File: src/rtl/exp_req_pkg.sv
// Shared types and constants for the exponential-unit requester.
// Latency: n/a (declarations only).
// Backpressure: n/a.
package exp_req_pkg;

   localparam int XW = 16;                   // operand width (unit x)
   localparam int RW = 18;                   // result width {intpart, fracpart}

   // Result substituted when the unit never answers, so the stream keeps moving
   localparam logic [RW-1:0] TIMEOUT_DATA = 18'h3FFFF;

   typedef enum logic [1:0] {
      IDLE,
      LAUNCH,
      WAIT_DONE,
      HOLD
   } state_t;

endpackage

File: src/rtl/exp_op_fifo.sv
// Operand FIFO: synchronous, power-of-two depth, head visible combinationally.
// Latency: a push is visible at the head on the following cycle.
// Backpressure: full blocks further pushes; pop on empty and push on full are ignored.
module exp_op_fifo #(
   parameter int DEPTH = 4,
   parameter int W     = 16
) (
   input  logic         clk,
   input  logic         rst,
   input  logic         push,
   input  logic         pop,
   input  logic [W-1:0] din,
   output logic         full,
   output logic         empty,
   output logic [W-1:0] head
);

   localparam int AW = $clog2(DEPTH);
   localparam logic [AW:0] PTR_ONE = 1;

   // Extra pointer MSB separates the full case from the empty case
   logic [AW:0]  wr_ptr;
   logic [AW:0]  rd_ptr;
   logic [W-1:0] mem [DEPTH];

   assign empty = (wr_ptr == rd_ptr);
   assign full  = (wr_ptr[AW] != rd_ptr[AW]) && (wr_ptr[AW-1:0] == rd_ptr[AW-1:0]);
   assign head  = mem[rd_ptr[AW-1:0]];

   // Pointer update; natural wrap of the AW+1 bit counters is modulo 2*DEPTH
   always_ff @(posedge clk or posedge rst) begin
      if (rst) begin
         wr_ptr <= '0;
         rd_ptr <= '0;
      end else begin
         if (push && !full)
            wr_ptr <= wr_ptr + PTR_ONE;
         if (pop && !empty)
            rd_ptr <= rd_ptr + PTR_ONE;
      end
   end

   // Storage write; contents need no reset because empty masks them
   always_ff @(posedge clk) begin
      if (push && !full)
         mem[wr_ptr[AW-1:0]] <= din;
   end

endmodule

File: src/rtl/exp_requester.sv
// Initiator for the exponential unit's start/done handshake with operand FIFO and result register.
// Latency: START_CYCLES + unit latency + 2 cycles from FIFO head to out_valid; launches are serial.
// Backpressure: in_ready = FIFO not full; result held in HOLD until out_ready. Watchdog: EXP_REQ_TIMEOUT_EN.
module exp_requester
   import exp_req_pkg::*;
#(
   parameter int DEPTH        = 4,
   parameter int START_CYCLES = 2,
   parameter int TIMEOUT      = 256
) (
   input  logic          clk,
   input  logic          rst,
   input  logic          in_valid,
   output logic          in_ready,
   input  logic [XW-1:0] in_x,
   output logic          exp_start,
   output logic [XW-1:0] exp_x,
   input  logic          exp_done,
   input  logic [1:0]    exp_int,
   input  logic [15:0]   exp_frac,
   output logic          out_valid,
   input  logic          out_ready,
   output logic [RW-1:0] out_data,
   output logic          busy,
   output logic          err_timeout
);

   localparam int CW = (START_CYCLES > 1) ? $clog2(START_CYCLES) : 1;
   localparam logic [CW-1:0] CNT_ONE = 1;

   if (DEPTH < 2 || (DEPTH & (DEPTH - 1)) != 0 || START_CYCLES < 1 || TIMEOUT < 1) begin : g_bad_params
      $error("exp_requester: illegal parameter set");
   end

   state_t        state;
   logic [CW-1:0] launch_cnt;
   logic          seen_low;
   logic          fifo_full;
   logic          fifo_empty;
   logic [XW-1:0] fifo_head;
   logic          pop;
   logic          capture;
   logic          wd_fire;

   // Launch only when the unit reports idle; done is high whenever it is idle
   assign pop      = (state == IDLE) && !fifo_empty && exp_done;
   assign in_ready = !fifo_full;
   assign busy     = (state != IDLE) || !fifo_empty;
   // A done sample counts only after the unit has been seen busy for this launch
   assign capture  = (state == WAIT_DONE) && exp_done && seen_low;

   exp_op_fifo #(
      .DEPTH (DEPTH),
      .W     (XW)
   ) u_fifo (
      .clk   (clk),
      .rst   (rst),
      .push  (in_valid && in_ready),
      .pop   (pop),
      .din   (in_x),
      .full  (fifo_full),
      .empty (fifo_empty),
      .head  (fifo_head)
   );

`ifdef EXP_REQ_TIMEOUT_EN
   localparam int WW = $clog2(TIMEOUT + 1);
   localparam logic [WW-1:0] WD_ONE  = 1;
   localparam logic [WW-1:0] WD_LAST = WW'(TIMEOUT - 1);

   logic [WW-1:0] wd_cnt;

   assign wd_fire = (state == WAIT_DONE) && !capture && (wd_cnt == WD_LAST);

   // Watchdog: counts cycles spent in WAIT_DONE, restarts on every other state
   always_ff @(posedge clk or posedge rst) begin
      if (rst)
         wd_cnt <= '0;
      else if (state != WAIT_DONE)
         wd_cnt <= '0;
      else if (!wd_fire)
         wd_cnt <= wd_cnt + WD_ONE;
   end

   // Sticky timeout flag, cleared only by reset
   always_ff @(posedge clk or posedge rst) begin
      if (rst)
         err_timeout <= 1'b0;
      else if (wd_fire)
         err_timeout <= 1'b1;
   end
`else
   assign wd_fire     = 1'b0;
   assign err_timeout = 1'b0;
`endif

   // Request sequencer: pop, hold start for START_CYCLES, wait for a genuine done, hold result
   always_ff @(posedge clk or posedge rst) begin
      if (rst) begin
         state      <= IDLE;
         launch_cnt <= '0;
         seen_low   <= 1'b0;
         exp_start  <= 1'b0;
         exp_x      <= '0;
         out_valid  <= 1'b0;
         out_data   <= '0;
      end else begin
         case (state)
            IDLE: begin
               if (pop) begin
                  exp_x      <= fifo_head;
                  launch_cnt <= CW'(START_CYCLES - 1);
                  seen_low   <= 1'b0;
                  exp_start  <= 1'b1;
                  state      <= LAUNCH;
               end
            end
            LAUNCH: begin
               if (!exp_done)
                  seen_low <= 1'b1;
               if (launch_cnt == '0) begin
                  exp_start <= 1'b0;
                  state     <= WAIT_DONE;
               end else begin
                  launch_cnt <= launch_cnt - CNT_ONE;
               end
            end
            WAIT_DONE: begin
               if (capture) begin
                  out_data  <= {exp_int, exp_frac};
                  out_valid <= 1'b1;
                  state     <= HOLD;
               end else if (wd_fire) begin
                  out_data  <= TIMEOUT_DATA;
                  out_valid <= 1'b1;
                  state     <= HOLD;
               end else if (!exp_done) begin
                  seen_low <= 1'b1;
               end
            end
            HOLD: begin
               if (out_ready) begin
                  out_valid <= 1'b0;
                  state     <= IDLE;
               end
            end
            default: state <= IDLE;
         endcase
      end
   end

endmodule

File: config.mk
export PLATFORM = ihp-sg13g2
export DESIGN_NAME = exp_requester
export DESIGN_NICKNAME = d
export VERILOG_FILES = /design/src/rtl/exp_req_pkg.sv /design/src/rtl/exp_op_fifo.sv /design/src/rtl/exp_requester.sv
export SDC_FILE = /design/constraint.sdc
export NUM_CORES = 1
export LEC_CHECK = 0
export ABC_AREA = 0
export ABC_CLOCK_PERIOD_IN_PS = 5000
export BUFFER_PORTS_ARGS = -buffer_cell sg13g2_buf_2
export CORE_MARGIN = 24
export CORE_UTILIZATION = 40
export CTS_BUF_LIST = sg13g2_buf_2
export DETAILED_ROUTE_END_ITERATION = 16
export GPL_ROUTABILITY_DRIVEN = 0
export PLACE_DENSITY = 0.58
export SYNTH_ARGS = -nofsm -noshare
export SYNTH_HDL_FRONTEND = slang
export SYNTH_HIERARCHICAL = 1
export SYNTH_SLANG_ARGS = --single-unit
File: constraint.sdc
create_clock -name clk -period 5 [get_ports clk]
set_clock_uncertainty 0.05 [all_clocks]
set_input_delay 0.25 -clock clk [delete_from_list [all_inputs] [get_ports clk]]
set_output_delay 0.25 -clock clk [all_outputs]
set_load 0.02 [all_outputs]
==> results of run 1 <==
[cells in the final DEF (no fill, tap or decap), types with 3 or more instances in the layout]
cell and n:
or2_1 3, dfrbpq_1 110, mux4_1 16, nor3_1 5, a21oi_1 6, nand3_1 4
mux2_2 12, tiehi 64, mux2_1 86, inv_1 13, o21ai_1 7, nor2_1 3
nand2_1 7, dlygate4sd3_1 22, buf_1 23, xor2_1 4, buf_2 93
[cell type report]
class                      instances  area share [%]
sequential                       110            52.4
multi-input combinational        169            28.9
timing repair buffer             121            11.8
tie                               65            4.59
clock buffer                      17            1.50
inverter                          12           0.653
clock inverter                     2           0.106
[Yosys cell counts]
master	n	share of area, %
or3_1	2	0.29
buf_8	4	1.1
nor2b_1	2	0.21
buf_16	1	0.52
nor2b_2	1	0.15
or2_1	3	0.31
nor2_1	3	0.25
mux4_1	16	7.0
buf_4	4	0.67
and2_1	2	0.21
buf_1	2	0.17
nor3_2	1	0.19
xnor2_1	2	0.33
tielo	1	0.083
tiehi	1	0.083
inv_1	11	0.69
xor2_1	4	0.67
mux2_1	86	18
buf_2	4	0.42
nand4_1	1	0.13
nor3_1	5	0.52
a21oi_1	6	0.63
nor4_2	2	0.50
dfrbpq_1	110	62
o21ai_1	7	0.73
nand2_1	7	0.58
nor2_2	2	0.25
inv_2	1	0.083
mux2_2	12	2.8
nand3_1	4	0.42
nand2_2	1	0.13
[kinds of logic (layout without fill, tap and decap cells)]
logic type	Yosys count	count (layout)	synth area share (%)
muxes	114	114	27.7
and+or+nand+nor	36	36	4.13
AOI/OAI and AO/OA	13	13	1.36
DFF	110	110	62.0
other	2	65	0.167
buffers and inverters	27	152	3.63
xor gates and xnor gates	6	6	1.00
[power by group through the flow]
stage / registers [mW] / clock network [mW] / logic [mW]
5_1_grt: 1.99 / 0.286 / 1.14
3_3_place_gp: 1.98 / 0 / 1.05
2_1_floorplan: 2.01 / 0 / 0.759
3_5_place_dp: 1.99 / 0 / 1.05
4_1_cts: 1.96 / 0.256 / 1.06
6_report: 1.95 / 0.244 / 1.05
[per-layer routing]
| metal | GRT usage [%] | vias to the layer above | routed length, um |
|---|---|---|---|
| Metal1 | - | 1513 | - |
| Metal2 | 11.9 | 1269 | 7530 |
| Metal3 | 9.08 | 14 | 7290 |
| Metal4 | 0 | 0 | 146 |
| Metal5 | 0 | - | 0 |
[sequential cells by signal (all words and copies together) (netlist names)]
register / flops
exp_start: 1
exp_x: 16
launch_cnt: 1
out_data: 18
out_valid: 1
seen_low: 1
state: 2
u_fifo/mem: 64
u_fifo/rd_ptr: 3
u_fifo/wr_ptr: 3
[what timing repair did]
| action | in CTS | in global routing |
|---|---|---|
| hold buffers | 0 | 22 |
| setup buffers | 0 | 0 |
| hold endpoints to repair | 0 | 24 |
[worst register-to-register path, stage by stage, from the launching register on]
cell	delay, ns
dfrbpq_1	0.24
xnor2_1	0.25
nor3_2	0.13
nor2b_1	0.12
inv_1	0.12
nor4_2	0.43
buf_1	0.27
buf_1	0.20
mux2_1	0.19
[worst max-delay path by stage]
| stage | slack, ns | start | end |
|---|---|---|---|
| 2_1_floorplan | 3.44 | u_fifo/wr_ptr[0] | u_fifo/mem[0][10] |
| 3_3_place_gp | 2.95 | u_fifo/wr_ptr[0] | u_fifo/mem[0][8] |
| 3_5_place_dp | 2.86 | u_fifo/wr_ptr[0] | u_fifo/mem[0][12] |
| 4_1_cts | 2.82 | u_fifo/rd_ptr[2] | u_fifo/mem[0][12] |
| 5_1_grt | 2.65 | u_fifo/rd_ptr[2] | u_fifo/mem[0][12] |
| 6_report | 2.88 | u_fifo/rd_ptr[2] | u_fifo/mem[0][12] |
==> impl_metrics.yaml, run 1 <==
status:
  status: "finished, violations left"
  violations: "fanout limit"
power_and_ir_drop:
  comb_power_share_pct: 32.4
  p_total_mw: 3.25
  swShare_pct: 23.8
  internal_power_mw: 2.48
  switchingPower_mw: 0.773
  power_leakage_nw: 748
  pwr-share-seq_pct: 60.1
  irDropWorstVdd_mv: 1.38
  power_density_mw_per_mm2: 316
  power_frac_clock_pct: 7.5
critical_path:
  crit_required_ns: 5.18
  cp_max_fo: 7
  path_cells: "xnor2_1 -> nor3_2 -> nor2b_1 -> inv_1 -> nor4_2 -> buf_1 -> buf_1 -> mux2_1"
  rr_worst_depth: 8
  max_stage_delay_ns: 0.43
  cpMaxStageDelayCell: "nor4_2"
  r2r_slack_ns: 2.88
  regToRegStartpoint: "u_fifo/rd_ptr[2]"
  crit_type: "reg2reg"
  crit_arrival_ns: 2.30
  cpMostUsedCell: "buf_1"
  crit_family: "simple AND/OR/NAND/NOR gates"
  cp.depth: 8
  r2r-end: "u_fifo/mem[0][12]"
  path_buf_inv: 3
  crit_path_start_kind: "flop"
  cp-end-kind: "flop"
timing:
  worstMarginPinSlew_ns: 0.493
  tns_ns: 0
  rsz0062_at_grt: "false"
  post-route-min-period_ns: 2.12
  setup_violations: 0
  hold_violations: 0
  fmax_mhz: 471
  fin_crit_sh_pct: 42.4
  worst_slack_ns: 2.88
  drv_slew: 0
  timing.hold.ws_ns: 0.0649
  drv_fanout: 1
  relSlewSlack_pct: 80.3
floorplan:
  die_h_um: 195
  coreArea_mm2: 0.0212
  start_util_pct: 41.1
  tap_cells: 0
  fp.dieW_um: 195
  rows: 38
  ios: 78
  die-area_mm2: 0.0382
clocking:
  ctsHtreeMaxLevel: 4
  clockBufferDepth: 2
  path_clk_slew_ns: 0.09
  cts_sinks: 110
  clkLatencyLatePin_ns: 0.34
  clockRootBuffer: "buf_2"
  cts_tree: "done"
  cts.repair.resized: 0
  cts_made_buffers: 17
place:
  pre_cts_ws_ns: 2.86
  dp_hpwl_um: 11100
  dp.cells: 455
  dpl-instance-area_mm2: 0.00976
  portBuffers: 76
global_route:
  grt_max_degree: 17
  grt_pass1_vias: 3069
  grt_pass1_wl_um: 22000
  antenna_found_initial: 0
  grtUsageTotal_pct: 5.18
  grt_overflow: 0
drt:
  antenna_left: 0
  vias: 2796
  first_pass_iters: 4
  wl_per_cell_um: 30.2
  drt-total-wl_um: 15000
  viasPerCell: 5.64
  drc: 0
  drt_iter0_drc: 113
logic_synthesis:
  ys_types: 31
  yosysWarningCount: 4
  syn_area_per_cell_um2: 28.2
  syn-cell-area_mm2: 0.00869
  seq_area_frac_synth_pct: 62.0
  synth-seq-cells: 110
  syn_inst: 308
final_layout:
  final_area_mm2: 0.0103
  ff_latch_area_mm2: 0.00539
  final_util_pct: 48.6
  drive_gt1_share_pct: 22.8
  nets: 535
  area_growth_pct: 18.3
  multi_input_area_mm2: 0.00297
  instances_no_fill: 496
  fillers: 1160
  diodes: 0
flow_run:
  max_cap_violations: 0
worst_hold_path:
  worstHoldEndpoint: "u_fifo/mem[2][5]"
  min-delay-start: "in_x[5]"
  holdPathStages: 2
  min_path_type: "in2reg"
(Power assumes the default switching activity.)
==> run 2, diff against run 1 <==
--- a/config.mk
+++ b/config.mk
@@ -6,7 +6,7 @@
 export NUM_CORES = 1
 export LEC_CHECK = 0
 export ABC_AREA = 0
-export ABC_CLOCK_PERIOD_IN_PS = 5000
+export ABC_CLOCK_PERIOD_IN_PS = 2100
 export BUFFER_PORTS_ARGS = -buffer_cell sg13g2_buf_2
 export CORE_MARGIN = 24
 export CORE_UTILIZATION = 40
==> constraint.sdc (replaced) <==
create_clock -name clk -period 2.1 [get_ports clk]
set_clock_uncertainty 0.05 [all_clocks]
set_input_delay 0.105 -clock clk [delete_from_list [all_inputs] [get_ports clk]]
set_output_delay 0.105 -clock clk [all_outputs]
set_load 0.02 [all_outputs]
==> run 2 against run 1 <==
  * The run still ends with fanout limit unresolved
  * Flip-flop and latch count did not move
  * Maximum frequency rose by 16%
  * Worst setup slack got worse by 2.6 ns
  * Die area did not move
  * First-iteration DRC count rose by 13%
  * Sequential power rose by 140%
  * Clock power rose by 140%
  * Global-route usage rose by 0.27 points
  * Sequential share of layout area fell by 1.5 points
  * Count of clock-buffer cells in the layout did not move
  * Total power rose by 140%
  * Critical path type unchanged
  * Largest power group unchanged
  * Highest routed layer unchanged
==> impl_metrics.yaml, run 2 (synthesis results as in run 1) <==
global_route:
  grt_pass1_wl_um: 23200
  grt_max_degree: 17
  grtUsageTotal_pct: 5.45
  antenna_found_initial: 0
  grt_overflow: 0
  grt_pass1_vias: 3255
worst_hold_path:
  min_path_type: "in2reg"
timing:
  setup_violations: 0
  drv_fanout: 1
  relSlewSlack_pct: 77.9
  timing.hold.ws_ns: 0.102
  drv_slew: 0
  hold_violations: 0
  tns_ns: 0
  worstMarginPinSlew_ns: 0.553
  rsz0062_at_grt: "false"
  post-route-min-period_ns: 1.82
  fin_crit_sh_pct: 86.9
  fmax_mhz: 548
clocking:
  clockRootBuffer: "buf_2"
  cts_made_buffers: 17
  ctsHtreeMaxLevel: 4
  path_clk_slew_ns: 0.08
  clkLatencyLatePin_ns: 0.34
  clockBufferDepth: 2
  cts_sinks: 110
  cts_tree: "done"
  postCtsSetupBuffers: 0
drt:
  drt_iter0_drc: 128
  wl_per_cell_um: 29.4
  drt-total-wl_um: 15100
  antenna_left: 0
  vias: 2886
  first_pass_iters: 4
  drc: 0
  viasPerCell: 5.60
critical_path:
  path_cells: "xor2_1 -> nor3_2 -> nor2b_1 -> inv_1 -> nor4_2 -> buf_2 -> mux2_2"
  crit_type: "reg2reg"
  crit_path_start_kind: "flop"
  cp_max_fo: 8
  crit_required_ns: 2.28
  path_buf_inv: 2
  crit_arrival_ns: 2.01
  crit_family: "simple AND/OR/NAND/NOR gates"
  cpMaxStageDelayCell: "nor4_2"
  cp-end-kind: "flop"
  max_stage_delay_ns: 0.33
final_layout:
  largest_reg_flops: 64
  nets: 554
  diodes: 0
  area_growth_pct: 21.7
  drive_gt1_share_pct: 22.5
  fillers: 1139
  final_common_cell: "dfrbpq_1"
  final_cell_mix: "dfrbpq_1, buf_2, mux2_1, tiehi, dlygate4sd3_1"
floorplan:
  die_h_um: 195
  tap_cells: 0
  fp.dieW_um: 195
  coreArea_mm2: 0.0212
  ios: 78
  rows: 38
  start_util_pct: 41.1
  die-area_mm2: 0.0382
status:
  violations: "fanout limit"
  status: "finished, violations left"
power_and_ir_drop:
  power_leakage_nw: 735
  p_total_mw: 7.77
  power_density_mw_per_mm2: 735
  irDropWorstVdd_mv: 5.11
place:
  portBuffers: 76
  dp_hpwl_um: 11100
flow_run:
  max_cap_violations: 0
[run 2: worst paths after layout]
check / start / cells after the start / slack [ns] / to
min: in_valid / 5 / 0.10 / u_fifo/wr_ptr[1]
min reg2reg: launch_cnt / 2 / 0.26 / launch_cnt
max reg2reg: u_fifo/wr_ptr[0] / 7 / 0.28 / u_fifo/mem[2][1]
min in group asynchronous: rst / 3 / 0.40 / exp_x[2]
max: u_fifo/wr_ptr[0] / 7 / 0.28 / u_fifo/mem[2][1]
max in group asynchronous: rst / 5 / 1.07 / out_data[4]
[run 2: layout make-up]
type	instances	area, um^2	share of cell area, %
Sequential cell	110	5390	51.0
Multi-Input combinational cell	169	2970	28.1
Timing Repair Buffer	140	1510	14.3
Tie cell	65	472	4.46
Clock buffer	17	154	1.46
Inverter	12	67.1	0.635
Clock inverter	2	10.9	0.103
[run 2: routing by layer]
layer	vias up	routed length [um]	track usage, %
Metal5	-	0	0
Metal3	17	7060	9.36
Metal4	0	44	0
Metal2	1318	8030	12.8
Metal1	1551	-	-
[run 2: worst register-to-register path: stages (launching register included)]
cell and delay (ns):
dfrbpq_1 0.28, xor2_1 0.22, nor3_2 0.12, nor2b_1 0.13, inv_1 0.11, nor4_2 0.33, buf_2 0.27, mux2_2 0.22
[run 2: where the power goes]
part / switching, mW / internal [mW]
Clock: 0.415 / 0.162
Sequential: 0.377 / 4.27
Combinational: 1.05 / 1.49
[run 2: per-stage QoR]
| step | cell area (um^2) | setup WS (ns) | std cells | util, % |
|---|---|---|---|---|
| 2_1_floorplan | 9150 | 0.540 | 371 | - |
| 3_3_place_gp | 9810 | 0.316 | 459 | 46.3 |
| 3_5_place_dp | 9810 | 0.275 | 459 | 46.3 |
| 4_1_cts | 10600 | 0.255 | 514 | 49.9 |
| 5_1_grt | 10600 | 0.122 | 515 | 50.0 |
| 6_report | 10600 | 0.275 | 515 | 50.0 |
[run 2: repair_timing]
action                    4_1_cts  5_1_grt
hold buffers                   36        1
hold endpoints to repair       88        3
gates resized for setup         0        0
==> run 3, diff against run 2 <==
--- a/config.mk
+++ b/config.mk
@@ -5,7 +5,7 @@
 export SDC_FILE = /design/constraint.sdc
 export NUM_CORES = 1
 export LEC_CHECK = 0
-export ABC_AREA = 0
+export ABC_AREA = 1
 export ABC_CLOCK_PERIOD_IN_PS = 2100
 export BUFFER_PORTS_ARGS = -buffer_cell sg13g2_buf_2
 export CORE_MARGIN = 24
@@ -13,7 +13,7 @@
 export CTS_BUF_LIST = sg13g2_buf_2
 export DETAILED_ROUTE_END_ITERATION = 16
 export GPL_ROUTABILITY_DRIVEN = 0
-export PLACE_DENSITY = 0.58
+export PLACE_DENSITY = 0.57
 export SYNTH_ARGS = -nofsm -noshare
 export SYNTH_HDL_FRONTEND = slang
 export SYNTH_HIERARCHICAL = 1
==> run 3 against run 2 <==
  * The flow still finishes with violations (fanout limit)
  * Routed wire length up 31%
  * Die area up 10%
  * Sequential share of layout area down 4.1 points
  * Worst setup slack better by 0.090 ns
  * Critical path depth up 3
  * Final cell count up 45%
  * Register-to-register slack better by 0.09 ns
  * Combinational power up 6%
  * Count of clock-buffer cells in the layout unchanged
  * Flip-flop and latch count unchanged
  * Critical endpoint is now u_fifo/mem[0][9]
  * Largest cell class unchanged
==> impl_metrics.yaml, run 3 <==
critical_path:
  max_stage_delay_ns: 0.26
  cp-end-kind: "flop"
  crit_family: "buffers and inverters"
  crit_required_ns: 2.30
  path_cells: "xnor2_1 -> nand3_1 -> buf_1 -> buf_1 -> buf_1 -> buf_1 -> buf_1 -> buf_1 -> nand4_1 -> nand2_1"
  crit_arrival_ns: 1.93
  cpMostUsedCell: "buf_1"
  rr_worst_depth: 10
  path_buf_inv: 6
  cp_max_fo: 8
  cp.depth: 10
  crit_path_start_kind: "flop"
  cpMaxStageDelayCell: "dfrbpq_1"
  crit_type: "reg2reg"
final_layout:
  diodes: 0
  final_common_cell: "nand2_1"
  area_growth_pct: 16.6
  largest_reg_flops: 64
  nets: 788
  final_cell_mix: "nand2_1, dfrbpq_1, buf_2, nand4_1, tiehi"
  final_util_pct: 48.5
  instances_no_fill: 749
  drive_gt1_share_pct: 20.3
timing:
  hold_violations: 0
  fmax_mhz: 577
  tns_ns: 0
  rsz0062_at_grt: "false"
  timing.hold.ws_ns: 0.226
  drv_slew: 0
  worstMarginPinSlew_ns: 0.368
  post-route-min-period_ns: 1.73
  fin_crit_sh_pct: 82.6
  relSlewSlack_pct: 85.3
  setup_violations: 0
  drv_fanout: 1
power_and_ir_drop:
  power_leakage_nw: 816
  pwr-share-seq_pct: 57.9
  p_total_mw: 7.83
  irDropWorstVdd_mv: 12.6
  power_frac_clock_pct: 7.6
  switchingPower_mw: 2.39
  comb_power_share_pct: 34.5
  power_density_mw_per_mm2: 681
  swShare_pct: 30.5
  internal_power_mw: 5.44
drt:
  first_pass_iters: 4
  drt-total-wl_um: 19800
  antenna_left: 0
  wl_metal3_um: 9210
  vias: 4233
  viasPerCell: 5.65
  wl_metal2_um: 10200
  route.metal4.wl_um: 425
  highest-signal-layer: "Metal4"
  drt_iter0_drc: 175
  wl_per_cell_um: 26.4
  drc: 0
place:
  dp_hpwl_um: 15300
  dp.cells: 692
  portBuffers: 76
status:
  status: "finished, violations left"
  violations: "fanout limit"
clocking:
  clockBufferDepth: 2
  path_clk_slew_ns: 0.08
  cts_tree: "done"
  cts_sinks: 110
  clockRootBuffer: "buf_2"
  ctsHtreeMaxLevel: 4
  clkLatencyLatePin_ns: 0.37
  cts_made_buffers: 17
logic_synthesis:
  yosysTopAreaCellShare_pct: 54.6
  syn_area_per_cell_um2: 18.5
  yosysWarningCount: 4
  seq_area_frac_synth_pct: 54.6
  synth_common_cells: "nand2_1, dfrbpq_1, nand4_1"
  yosysMostFrequentCell: "nand2_1"
  ys_types: 25
  dominantRegCellSynth: "dfrbpq_1"
  synth-seq-cells: 110
  yosys.area.top_type: "dfrbpq_1"
  syn-cell-area_mm2: 0.00987
  synthTopCellsByArea: "dfrbpq_1, nand2_1, nand4_1"
  syn_inst: 533
global_route:
  grt_pass1_vias: 4523
  grtUsageTotal_pct: 6.43
  antenna_found_initial: 0
  grt_max_degree: 17
  grt_pass1_wl_um: 30700
  grt_overflow: 0
floorplan:
  die-area_mm2: 0.0421
  tap_cells: 0
  coreArea_mm2: 0.0237
  start_util_pct: 41.6
  rows: 40
  fp.dieW_um: 205
  ios: 78
  die_h_um: 205
flow_run:
  max_cap_violations: 0
worst_hold_path:
  min_path_type: "in2reg"
  holdPathStages: 3
-- run 3: changes by cell type in the layout (fill, tap and decap cells not counted), sizes merged, moves of 6 or more --
cell,change
nor2,+21
nor3,-6
a22oi,+16
nand4,+63
mux4,-16
buf,+35
mux2,-64
inv,+6
o21ai,+30
nand2,+153
-- run 3: worst min-delay path, stage by stage --
cell and delay (ns):
dlygate4sd3_1 0.34, buf_2 0.09, o21ai_1 0.07
-- run 3: cell type report --
cell class	instances	area, um^2
Fill cell	1420	12200
Sequential cell	110	5390
Multi-Input combinational cell	361	3620
Timing Repair Buffer	176	1760
Tie cell	65	472
Clock buffer	17	154
Inverter	18	102
Clock inverter	2	10.9
-- run 3: path summary, 6_finish.rpt --
path	start	end	slack [ns]
setup / recovery	u_fifo/wr_ptr[0]	u_fifo/mem[0][9]	0.37
hold / removal	exp_done	seen_low	0.23
setup reg to reg	u_fifo/wr_ptr[0]	u_fifo/mem[0][9]	0.37
hold reg to reg	u_fifo/mem[1][11]	u_fifo/mem[1][11]	0.25
max in group asynchronous	rst	exp_x[6]	1.14
min in group asynchronous	rst	state[1]	0.32
-- run 3: what timing repair did --
item                                    4_1_cts  5_1_grt
setup buffers                                 0        0
hold buffers                                 37        1
endpoints found under the setup margin        0        0
gates resized for setup                       0        0
hold endpoints to repair                     86        2
-- run 3: cells by family after synthesis --
kind of cell	count (synthesis)	share of synthesized area [%]
buf+inv	60	8.57
compound gates	55	5.34
simple gates	264	23.7
mux	34	6.42
flops	110	54.6
other cells	2	0.147
xor+xnor	8	1.18
-- run 3: power by group through the flow --
stage / clock, mW / combinational, mW / sequential (mW)
finish: 0.594 / 2.70 / 4.54
CTS: 0.618 / 2.74 / 4.54
detailed placement: 0 / 2.68 / 4.61
global placement: 0 / 2.65 / 4.59
global route: 0.689 / 3.02 / 4.61
floorplan: 0 / 1.96 / 4.71
-- run 3: per-stage QoR --
stage	cell area, um^2	worst slack, ns
after floorplan	10300	0.636
final	11500	0.366
after detailed placement	10700	0.429
after global routing	11500	0.214
after global placement	10700	0.479
after CTS	11500	0.385
-- run 3: routing by layer --
layer / global-route usage (%) / vias up
Metal1: - / 2263
Metal2: 15.0 / 1899
Metal3: 11.0 / 71
Metal4: 0.199 / 0
Metal5: 0 / -
